[src/rtl/rotary_pkg.sv]
// Shared definitions for rotary-encoder consumers: UI state encoding and per-cycle
// input qualification (Press dominates; simultaneous Left and Right are dropped).
package rotary_pkg;

  localparam logic ST_SELECT = 1'b0;
  localparam logic ST_EDIT   = 1'b1;

  typedef enum logic {
    StSelect = ST_SELECT,
    StEdit   = ST_EDIT
  } ui_state_e;

  typedef enum logic [1:0] {
    StepNone  = 2'd0,
    StepInc   = 2'd1,
    StepDec   = 2'd2,
    StepPress = 2'd3
  } step_e;

  function automatic step_e qualify_step(logic press, logic left, logic right);
    if (press) begin
      return StepPress;
    end else if (right && !left) begin
      return StepInc;
    end else if (left && !right) begin
      return StepDec;
    end
    return StepNone;
  endfunction

endpackage

[src/rtl/sat_updown_reg.sv]
// Saturating up/down register; steps by one within [MIN_VAL, MAX_VAL] when enabled.
// changed flags that the enabled step will actually alter the stored value.
module sat_updown_reg #(
  parameter int unsigned WIDTH     = 8,
  parameter int unsigned MIN_VAL   = 0,
  parameter int unsigned MAX_VAL   = 255,
  parameter int unsigned RESET_VAL = 0
) (
  input  logic             Clk,
  input  logic             Reset_n,
  input  logic             inc,
  input  logic             dec,
  input  logic             en,
  output logic [WIDTH-1:0] q,
  output logic             changed
);

  localparam logic [WIDTH:0]   MinExt = (WIDTH + 1)'(MIN_VAL);
  localparam logic [WIDTH:0]   MaxExt = (WIDTH + 1)'(MAX_VAL);
  localparam logic [WIDTH:0]   OneExt = (WIDTH + 1)'(1);
  localparam logic [WIDTH-1:0] RstVal = WIDTH'(RESET_VAL);

  logic [WIDTH-1:0] q_q, q_d;
  logic [WIDTH:0]   q_ext, q_plus, q_next;

  // One extra bit keeps MAX_VAL = 2**WIDTH-1 from wrapping before the clamp.
  always_comb begin
    q_ext  = {1'b0, q_q};
    q_plus = q_ext + OneExt;
    q_next = q_ext;
    if (en && inc && !dec) begin
      q_next = (q_plus > MaxExt) ? MaxExt : q_plus;
    end else if (en && dec && !inc) begin
      q_next = (q_ext <= MinExt) ? MinExt : (q_ext - OneExt);
    end
    q_d     = q_next[WIDTH-1:0];
    changed = (q_d != q_q);
  end

  always_ff @(posedge Clk) begin
    if (!Reset_n) begin
      q_q <= RstVal;
    end else begin
      q_q <= q_d;
    end
  end

  assign q = q_q;

endmodule

[src/rtl/rotary_setpoint_controller.sv]
// Two-level rotary UI: SELECT moves the field cursor, EDIT steps the selected setpoint,
// with an idle timeout that drops back to SELECT.
module rotary_setpoint_controller
  import rotary_pkg::*;
#(
  parameter int unsigned NUM_FIELDS = 4,
  parameter int unsigned WIDTH      = 8,
  parameter int unsigned MIN_VAL    = 0,
  parameter int unsigned MAX_VAL    = 255,
  parameter int unsigned RESET_VAL  = 0,
  parameter int unsigned TIMEOUT    = 50_000_000
) (
  input  logic                          Clk,
  input  logic                          Reset_n,
  input  logic                          Left,
  input  logic                          Right,
  input  logic                          Press,
  output logic [$clog2(NUM_FIELDS)-1:0] Field_sel,
  output logic                          Editing,
  output logic [NUM_FIELDS*WIDTH-1:0]   Values,
  output logic                          Update
);

  localparam int unsigned SelW = $clog2(NUM_FIELDS);
  localparam int unsigned CntW = $clog2(TIMEOUT);
  localparam logic [CntW-1:0] CntLast = CntW'(TIMEOUT - 1);

  ui_state_e       state_q, state_d;
  logic [SelW-1:0] sel_q, sel_d;
  logic [CntW-1:0] cnt_q, cnt_d;
  logic            update_q, update_d;

  step_e           step;
  logic            step_inc, step_dec;
  logic [NUM_FIELDS-1:0] field_en, field_changed;

  assign step     = qualify_step(Press, Left, Right);
  assign step_inc = (step == StepInc);
  assign step_dec = (step == StepDec);

  always_comb begin
    state_d = state_q;
    sel_d   = sel_q;
    cnt_d   = cnt_q;
    unique case (state_q)
      StSelect: begin
        cnt_d = '0;
        if (step == StepPress) begin
          state_d = StEdit;
        end else if (step_inc) begin
          sel_d = sel_q + 1'b1;
        end else if (step_dec) begin
          sel_d = sel_q - 1'b1;
        end
      end
      StEdit: begin
        // Any qualified input on the expiry cycle takes priority over the timeout.
        if (step == StepPress) begin
          state_d = StSelect;
          cnt_d   = '0;
        end else if (step_inc || step_dec) begin
          cnt_d = '0;
        end else if (cnt_q == CntLast) begin
          state_d = StSelect;
          cnt_d   = '0;
        end else begin
          cnt_d = cnt_q + 1'b1;
        end
      end
    endcase
  end

  for (genvar k = 0; k < NUM_FIELDS; k++) begin : g_field
    assign field_en[k] = (state_q == StEdit) && (sel_q == SelW'(k));

    sat_updown_reg #(
      .WIDTH    (WIDTH),
      .MIN_VAL  (MIN_VAL),
      .MAX_VAL  (MAX_VAL),
      .RESET_VAL(RESET_VAL)
    ) u_reg (
      .Clk    (Clk),
      .Reset_n(Reset_n),
      .inc    (step_inc),
      .dec    (step_dec),
      .en     (field_en[k]),
      .q      (Values[k*WIDTH +: WIDTH]),
      .changed(field_changed[k])
    );
  end

  assign update_d = |field_changed;

  always_ff @(posedge Clk) begin
    if (!Reset_n) begin
      state_q  <= StSelect;
      sel_q    <= '0;
      cnt_q    <= '0;
      update_q <= 1'b0;
    end else begin
      state_q  <= state_d;
      sel_q    <= sel_d;
      cnt_q    <= cnt_d;
      update_q <= update_d;
    end
  end

  assign Field_sel = sel_q;
  assign Editing   = (state_q == StEdit);
  assign Update    = update_q;

endmodule

[config.mk]
export PLATFORM = asap7
export DESIGN_NAME = rotary_setpoint_controller
export DESIGN_NICKNAME = d
export VERILOG_FILES = /design/src/rtl/rotary_pkg.sv /design/src/rtl/sat_updown_reg.sv /design/src/rtl/rotary_setpoint_controller.sv
export SDC_FILE = /design/constraint.sdc
export NUM_CORES = 1
export LEC_CHECK = 0
export BUFFER_PORTS_ARGS = -buffer_cell BUFx2_ASAP7_75t_R
export CORE_MARGIN = 1
export CORE_UTILIZATION = 41
export CORNER = WC
export CTS_BUF_LIST = BUFx8_ASAP7_75t_R
export DETAILED_ROUTE_END_ITERATION = 7
export SYNTH_ARGS = -nofsm -noshare
export SYNTH_HDL_FRONTEND = slang
export SYNTH_SLANG_ARGS = --single-unit
[constraint.sdc]
# times in ps, capacitances in fF
create_clock -name Clk -period 580 [get_ports Clk]
set_clock_uncertainty 5 [all_clocks]
set_input_delay 29 -clock Clk [delete_from_list [all_inputs] [get_ports Clk]]
set_output_delay 29 -clock Clk [all_outputs]
set_load 0.5 [all_outputs]
Word-level counts from Yosys, hierarchy flattened
Index checks and enable logic that the tools add are counted.
{"block": "classes", "n_reduce_logical": 31, "mux": 34, "magnitude_cmp": 8, "add_sub_neg": 11, "eq_ne": 11, "bitwise": 2}
{"operator": "$mux W8", "n": 16}
{"operator": "$mux W26", "n": 3}
{"operator": "$pmux W26 S2", "n": 1}
{"operator": "$add A8 B1 Y9 const B", "n": 4}
{"operator": "$gt A9 B8 Y1 const B", "n": 4}
{"operator": "$le A8 B1 Y1 const B", "n": 4}
{"operator": "$ne A8 B8 Y1", "n": 4}
{"operator": "$sub A8 B1 Y8 const B", "n": 4}
{"operator": "$add A26 B1 Y26 const B", "n": 1}
{"operator": "$eq A26 B26 Y1 const B", "n": 1}
{"operator": "$logic_and A1 B1 Y1", "n": 22}
{"operator": "$mux W2", "n": 6}
{"operator": "$eq A2 B2 Y1 const B", "n": 4}
{"operator": "$mux W1", "n": 7}
{"operator": "$eq A2 B1 Y1 const B", "n": 2}
{"operator": "$logic_not A1 Y1", "n": 4}
{"operator": "$reduce_or A4 Y1", "n": 1}
{"operator": "$reduce_and A3 Y1", "n": 1}
{"operator": "$add A2 B1 Y2 const B", "n": 1}
{"operator": "$logic_not A2 Y1", "n": 1}
{"operator": "$not A1 Y1", "n": 2}
{"operator": "$pmux W1 S2", "n": 1}
{"operator": "$reduce_bool A2 Y1", "n": 1}
{"operator": "$sub A2 B1 Y2 const B", "n": 1}
{"operator": "$logic_or A1 B1 Y1", "n": 1}
{"block": "totals", "regBits": 62, "word_cells": 105, "output_inout_bits": 36}

Logic depth before layout (Yosys ltp)
Gate-level depths: netlist (run 1).
{"block": "logic_depth", "ltp_word": 13, "mapped_depth": 9}

By module
From an unflattened synthesis (run 1), not the netlist that was laid out.
{"block": "hier_totals", "cells_unflattened": 494, "area_unflattened_um2": 61.090}
{"module": "sat_updown_reg", "cells_each": 85, "area_each_um2": 10.177, "n_inst": 4}
{"module": "rotary_setpoint_controller", "cells_each": 154, "area_each_um2": 20.383, "n_inst": 1}

Least setup slack after synthesis (run 1)
OpenSTA, ideal clock, no wires.
{"block": "synth_path", "path_kind": "reg2reg", "start": "register cnt_q[0]", "end": "register cnt_q[23]", "t_arrival_ps": 524.6, "n_path_buf": 2, "path_stages_with_launch": 9, "path_slack_ps": 23.1, "period_less_slack_ps": 556.9, "required_ps": 547.7, "cell_sequence": "DFFHQNx1 OR5x2 OR5x1 BUFx6f OR3x1 OR4x1 NAND2x1 OA211x2 BUFx3"}
{"block": "synth_between", "elab_chain_cells": 5}
{"element": "start: declaration", "line": "rotary_setpoint_controller.sv:30", "source": "logic [CntW-1:0] cnt_q, cnt_d;"}
{"element": "start signal: assignment", "line": "rotary_setpoint_controller.sv:103", "source": "cnt_q <= cnt_d;"}
{"element": "$add A26 B1 Y26 or $eq A26 B26 Y1 (tied branches)", "line": "rotary_setpoint_controller.sv:67, rotary_setpoint_controller.sv:63"}
{"element": "$mux W26 (*)", "line": "rotary_setpoint_controller.sv:63", "source": "end else if (cnt_q == CntLast) begin"}
{"element": "$mux W26 (*)", "line": "rotary_setpoint_controller.sv:61", "source": "end else if (step_inc || step_dec) begin"}
{"element": "$mux W26 (*)", "line": "rotary_setpoint_controller.sv:58", "source": "if (step == StepPress) begin"}
{"element": "$pmux W26 S2 (*)", "line": "rotary_setpoint_controller.sv:45", "source": "unique case (state_q)"}
Mark *: on every way between the ends. The rest lies on a longest branch, timed or not.
A chain may end at the register's enable or synchronous reset.

Worst setup path in the final report (run 1)
{"block": "layout_path", "start": "register cnt_q[2]", "end": "register cnt_q[25]"}
Same word-level chain as after synthesis.

==> results.sh, run 1 <==
export IMPL_status="completed"
export IMPL_core_um2=142
export IMPL_final_antenna_net_count=0
export IMPL_crit_path_cell_trace="OR5x2 > OR5x1 > OR4x2 > OR5x1 > XNOR2x1 > AND2x4"
export IMPL_grt_use_total=0.0716
export IMPL_io_pins=41
export IMPL_timing_rr_start="cnt_q[2]"
export IMPL_reg2reg_slack_ps=46
export IMPL_ys_types=34
export IMPL_ys_async_sr_fraction=0
export IMPL_grt_max_degree=42
export IMPL_yosys_warnings=1
export IMPL_synth_top_area_share=0.307
export IMPL_drt_iter0_markers=153
export IMPL_vias_per_cell=7.19
export IMPL_power_density_nw_per_um2=3210
export IMPL_synth_seq_area_share=0.307
export IMPL_via_count=4437
export IMPL_final_area_um2=64.2
export IMPL_avgRoutedWirePerCell_um=1.81
export IMPL_tritoncts="done"
export IMPL_critPathArrivalTime_ps=589
export IMPL_synth_seq_cells=62
export IMPL_hpwl_um=804
export IMPL_syn_avg_cell_area_um2=0.117
export IMPL_cpMostUsedCell="OR5x1"
export IMPL_die_x_um=14.0
export IMPL_postCtsResizedCells=0
export IMPL_whs_ps=22.5
export IMPL_crit_path_end_kind="flop"
export IMPL_root_buffer="BUFx8"
export IMPL_grt_pass1_wl_mm=1.84
export IMPL_p_leak_nw=941
export IMPL_drtPass1Iterations=4
export IMPL_crit_buf_inv=0
export IMPL_nFillCells=755
export IMPL_grt_pass1_vias=4099
export IMPL_num_nets_final=530
export IMPL_synth_comb_area_leader="simple AND/OR/NAND/NOR gates"
export IMPL_rsz0062_at_grt="false"
export IMPL_worstSetupStartpointType="flop"
export IMPL_n_antenna_cell=0
export IMPL_r2r_end="cnt_q[25]"
export IMPL_crit_slowest_cell="OR5x2"
export IMPL_route_detailed_drc=0
export IMPL_cp_top_family="simple AND/OR/NAND/NOR gates"
export IMPL_worstHoldEndpoint="cnt_q[5]"
export IMPL_cts_sinks=62
export IMPL_setup_viol=0
export IMPL_path_class="flop to flop"
export IMPL_wl_mm=1.12
export IMPL_wl_m2_um=459
export IMPL_cap_violations=0
export IMPL_synth_simple_area_share=0.326
export IMPL_clk_pin_slew_ps=22
export IMPL_cts_setup_buffers=0
export IMPL_initial_core_util=0.415
export IMPL_holdPathStages=3
export IMPL_portBuffers=40
export IMPL_clock_latency_ps=75
export IMPL_wl_m3_um=551
export IMPL_finalCritPeriodShare=0.921
export IMPL_area_growth_syn_to_layout_pct=9.22
export IMPL_drive_above_1_share=0.338
export IMPL_clockBufferDepth=2
export IMPL_worst_pin_slew_ps=215
export IMPL_synthAdderAreaFrac=0
export IMPL_synthFlopType="DFFHQNx1"
export IMPL_hold_viol=0
export IMPL_cts_made_buffers=9
export IMPL_cpPeakStageDelay_ps=102
export IMPL_hp_class="input pin to flop"
export IMPL_die_h_um=14.0
export IMPL_wl_m4_um=81
export IMPL_slew_headroom=0.329
export IMPL_synthTopCellsByArea="DFFHQNx1 31%, AND3x1 6.8%, NAND2x1 6.1%"
export IMPL_rows=44
export IMPL_yosysTopAreaCell="DFFHQNx1"
export IMPL_cts_max_level=3
export IMPL_max_freq_ghz=1.87
export IMPL_syn_nets=507
export IMPL_synth_compound_area_frac=0.225
export IMPL_synth_cell_area_um2=58.8
export IMPL_required_ps=635
export IMPL_synthCells=502
export IMPL_slew_viol_final=0
export IMPL_cts_hold_buf=0
export IMPL_period_needed_ps=534
export IMPL_ir_worst_vdd_mv=1.23
export IMPL_worstHoldStart="Reset_n"
export IMPL_timing_setup_tns_ps=0
export IMPL_synthXorXnorAreaFrac=0.0548
export IMPL_reg2reg_depth=6
export IMPL_die_area_um2=195
export IMPL_cp_max_fo=5
export IMPL_postLayoutCoreUtil=0.453
export IMPL_grt_ovfl_total=0
export IMPL_gp_congestion=0.526
export IMPL_place_area_um2=62.2
sequential cells by signal, indices dropped and copies added (netlist names):
register / count
Field_sel: 2
cnt_q: 26
Update: 1
g_field.u_reg.q: 32
Editing: 1
report_power, final:
| part | leakage, nW | internal [mW] | total, mW | switching [mW] |
|---|---|---|---|---|
| sequential | 156 | 0.101 | 0.104 | 0.00211 |
| combinational | 747 | 0.00799 | 0.0167 | 0.00791 |
| clock | 37.2 | 0.0477 | 0.0858 | 0.0381 |
metal layers:
layer | part of all wire | GRT usage
M2 | 0.41 | 0.158
M7 | 0 | 0
M6 | 0 | 0
M3 | 0.49 | 0.141
M5 | 0.023 | 0.0183
M4 | 0.072 | 0.0304
synthesized netlist by cell type, types with 12 or more instances:
cell / n
BUFx2: 35
OR2x2: 12
AND2x2: 21
DFFHQNx1: 62
AND3x1: 46
NAND2x1: 41
AO21x1: 28
OA21x2: 31
OA211x2: 24
OR3x1: 34
INVx1: 53
AND4x1: 12
XNOR2x2: 15
per-stage QoR:
stage                     std cells  total power, mW  worst slack [ps]
final                           617            0.206              45.8
after global routing            617            0.212              31.5
after CTS                       617            0.208              43.8
after detailed placement        602            0.124              39.3
after global placement          602            0.124              44.1
after floorplan                 502            0.121              23.1
worst max-delay path by stage:
stage | startpoint | endpoint | cells past startpoint
global route | cnt_q[2] | cnt_q[25] | 6
detailed placement | cnt_q[2] | cnt_q[25] | 6
finish | cnt_q[2] | cnt_q[25] | 6
global placement | cnt_q[2] | cnt_q[25] | 6
floorplan | cnt_q[0] | cnt_q[23] | 8
CTS | cnt_q[2] | cnt_q[25] | 6
placed cells by master (no fill, tap or decap), types with 3 or more instances in the layout:
cell type	netlist	final
AND3x1	46	46
OR2x4	4	4
AND4x1	12	12
OAI21x1	10	10
OR4x1	11	11
BUFx8	0	10
XOR2x2	4	4
AND2x2	21	21
DFFHQNx1	62	62
NAND2x1	41	41
INVx1	53	54
OR2x2	12	12
AO21x1	28	28
OA21x2	31	31
AOI21x1	11	11
OR3x1	34	34
AO32x1	9	9
OA211x2	24	24
OR5x1	10	10
XNOR2x2	15	15
BUFx2	35	49
AND5x1	3	3
NOR2x1	11	11
tightest hold or removal path: stages:
cell	delay (ps)
BUFx2	26
AND3x1	37
AND3x1	30
logic make-up (layout without fill, tap and decap cells):
logic type | after synthesis | in the layout
AOI/OAI and AO/OA | 122 | 122
xor gates and xnor gates | 20 | 20
buffers and inverters | 90 | 117
DFF | 62 | 62
and+or+nand+nor | 208 | 208
final cells by class:
class	instances	area [um2]	area share
Timing Repair Buffer	49	3.57	0.0556
Tap cell	88	2.57	0.0399
Sequential cell	62	18.1	0.281
Clock buffer	10	1.75	0.0272
Multi-Input combinational cell	350	35.6	0.555
Clock inverter	5	0.321	0.00499
Inverter	53	2.32	0.0361
Power figures use the tool's default switching activity.
==> run 2, diff against run 1 <==
--- a/config.mk
+++ b/config.mk
@@ -7,7 +7,7 @@
 export LEC_CHECK = 0
 export BUFFER_PORTS_ARGS = -buffer_cell BUFx2_ASAP7_75t_R
 export CORE_MARGIN = 1
-export CORE_UTILIZATION = 41
+export CORE_UTILIZATION = 25
 export CORNER = WC
 export CTS_BUF_LIST = BUFx8_ASAP7_75t_R
 export DETAILED_ROUTE_END_ITERATION = 7
==> results.sh, run 2 (synthesis results as in run 1) <==
export IMPL_reg2reg_slack_ps=44
export IMPL_fin_total_pwr_mw=0.214
export IMPL_grt_pass1_vias=4038
export IMPL_nFillCells=1062
export IMPL_power_density_nw_per_um2=3280
export IMPL_avgRoutedWirePerCell_um=1.78
export IMPL_max_freq_ghz=1.87
export IMPL_grt_ovfl_total=0
export IMPL_ir_worst_vdd_mv=1.13
export IMPL_die_h_um=17.3
export IMPL_vias_per_cell=6.85
export IMPL_crit_end="cnt_q[25]"
export IMPL_gp_congestion=0.518
export IMPL_reg2reg_depth=6
export IMPL_grt_max_degree=42
export IMPL_clockBufferDepth=2
export IMPL_slew_headroom=0.540
export IMPL_crit_buf_inv=0
export IMPL_required_ps=632
export IMPL_grtUsagem2=0.112
export IMPL_cap_violations=0
export IMPL_cts_hold_buf=0
export IMPL_grt_pass1_wl_mm=1.87
export IMPL_initial_core_util=0.255
export IMPL_die_area_um2=301
export IMPL_m3_usage=0.0849
export IMPL_grtUsagem4=0.0183
export IMPL_period_needed_ps=536
export IMPL_fin_ws_ps=44.2
export IMPL_final_area_um2=65.3
export IMPL_final_common_cell="DFFHQNx1"
export IMPL_setup_viol=0
export IMPL_area_growth_syn_to_layout_pct=11.0
export IMPL_place_inst=627
export IMPL_cts_made_buffers=9
export IMPL_r2r_end="cnt_q[25]"
export IMPL_cpMostUsedCell="OR5x1"
export IMPL_cp_top_family="simple AND/OR/NAND/NOR gates"
export IMPL_worstSetupStartpointType="flop"
export IMPL_cts_max_level=3
export IMPL_critPathArrivalTime_ps=588
export IMPL_die_x_um=17.3
export IMPL_root_buffer="BUFx8"
export IMPL_n_antenna_cell=0
export IMPL_num_nets_final=531
export IMPL_status="completed"
export IMPL_postCtsResizedCells=0
export IMPL_drtPass1Iterations=3
export IMPL_timing_setup_tns_ps=0
export IMPL_final_antenna_net_count=0
export IMPL_cp_max_fo=5
export IMPL_worst_pin_slew_ps=147
export IMPL_route_detailed_drc=0
export IMPL_finalCritPeriodShare=0.924
export IMPL_hold_viol=0
export IMPL_wl_mm=1.14
export IMPL_cts_sinks=62
export IMPL_crit_path_cell_trace="OR5x2 > OR5x1 > OR4x2 > OR5x1 > XNOR2x1 > AND2x4"
export IMPL_place_area_um2=63.0
export IMPL_tritoncts="done"
export IMPL_drt_iter0_markers=113
export IMPL_stdcell_count=643
export IMPL_worstSetupStartpoint="cnt_q[2]"
export IMPL_clk_pin_slew_ps=22
export IMPL_grt_use_total=0.0466
export IMPL_rows=56
export IMPL_core_um2=231
export IMPL_rsz0062_at_grt="false"
export IMPL_hpwl_um=838
export IMPL_postLayoutCoreUtil=0.283
export IMPL_cp_depth=6
export IMPL_timing_rr_start="cnt_q[2]"
export IMPL_busiest_layer="M2"
export IMPL_p_leak_nw=948
export IMPL_crit_slowest_cell="OR5x2"
export IMPL_portBuffers=40
export IMPL_hp_class="input pin to flop"
export IMPL_clock_latency_ps=75
export IMPL_crit_path_end_kind="flop"
export IMPL_io_pins=41
export IMPL_final_cell_mix="62 x DFFHQNx1, 54 x INVx1, 49 x BUFx2"
export IMPL_slew_viol_final=0
export IMPL_largest_reg_flops=32
export IMPL_path_class="flop to flop"
export IMPL_drive_above_1_share=0.341
export IMPL_via_count=4402
export IMPL_cts_setup_buffers=0
export IMPL_cpPeakStageDelay_ps=102
export IMPL_place_ws_ps=41.1
export IMPL_whs_ps=22.3
run 2: cell count changes in the layout (fill, tap and decap cells not counted):
cell / change
BUFx8: +2
BUFx3: +1
INVx3: -1
run 2: final cells by class:
cell class              count  area (um2)  share of cell area
clock buffers              12        2.10              0.0322
clock inverters             4       0.248             0.00380
inverters                  53        2.32              0.0355
multi-input cells         350        35.6               0.546
flip-flops and latches     62        18.1               0.277
well taps                 112        3.27              0.0500
repair buffers             50        3.66              0.0560
run 2: worst min-delay path by stage:
stage,from,endpoint,slack (ps),cells past startpoint
CTS,Reset_n,cnt_q[16],21,3
finish,Reset_n,cnt_q[16],22,3
floorplan,Reset_n,cnt_q[5],63,2
detailed placement,cnt_q[4],cnt_q[4],93,2
global placement,cnt_q[4],cnt_q[4],92,2
global route,Reset_n,cnt_q[20],22,3
run 2: tightest hold or removal path: stages:
cell and delay, ps:
BUFx2 25, AND3x1 37, AND3x1 30
run 2: metal layers:
metal  up-vias  routed length (um)  share of wire
M2        2374                 500           0.44
M5           0                  26          0.023
M3         179                 526           0.46
M6           0                   0              0
M4          33                  89          0.078
M7           -                   0              0
M1        1816                   -              -
run 2: report_power, final:
| group | switching, mW | internal, mW | total (mW) |
|---|---|---|---|
| Combinational | 0.00789 | 0.00801 | 0.0166 |
| Sequential | 0.00201 | 0.101 | 0.104 |
| Clock | 0.0378 | 0.0562 | 0.0940 |
| Total | 0.0477 | 0.166 | 0.214 |
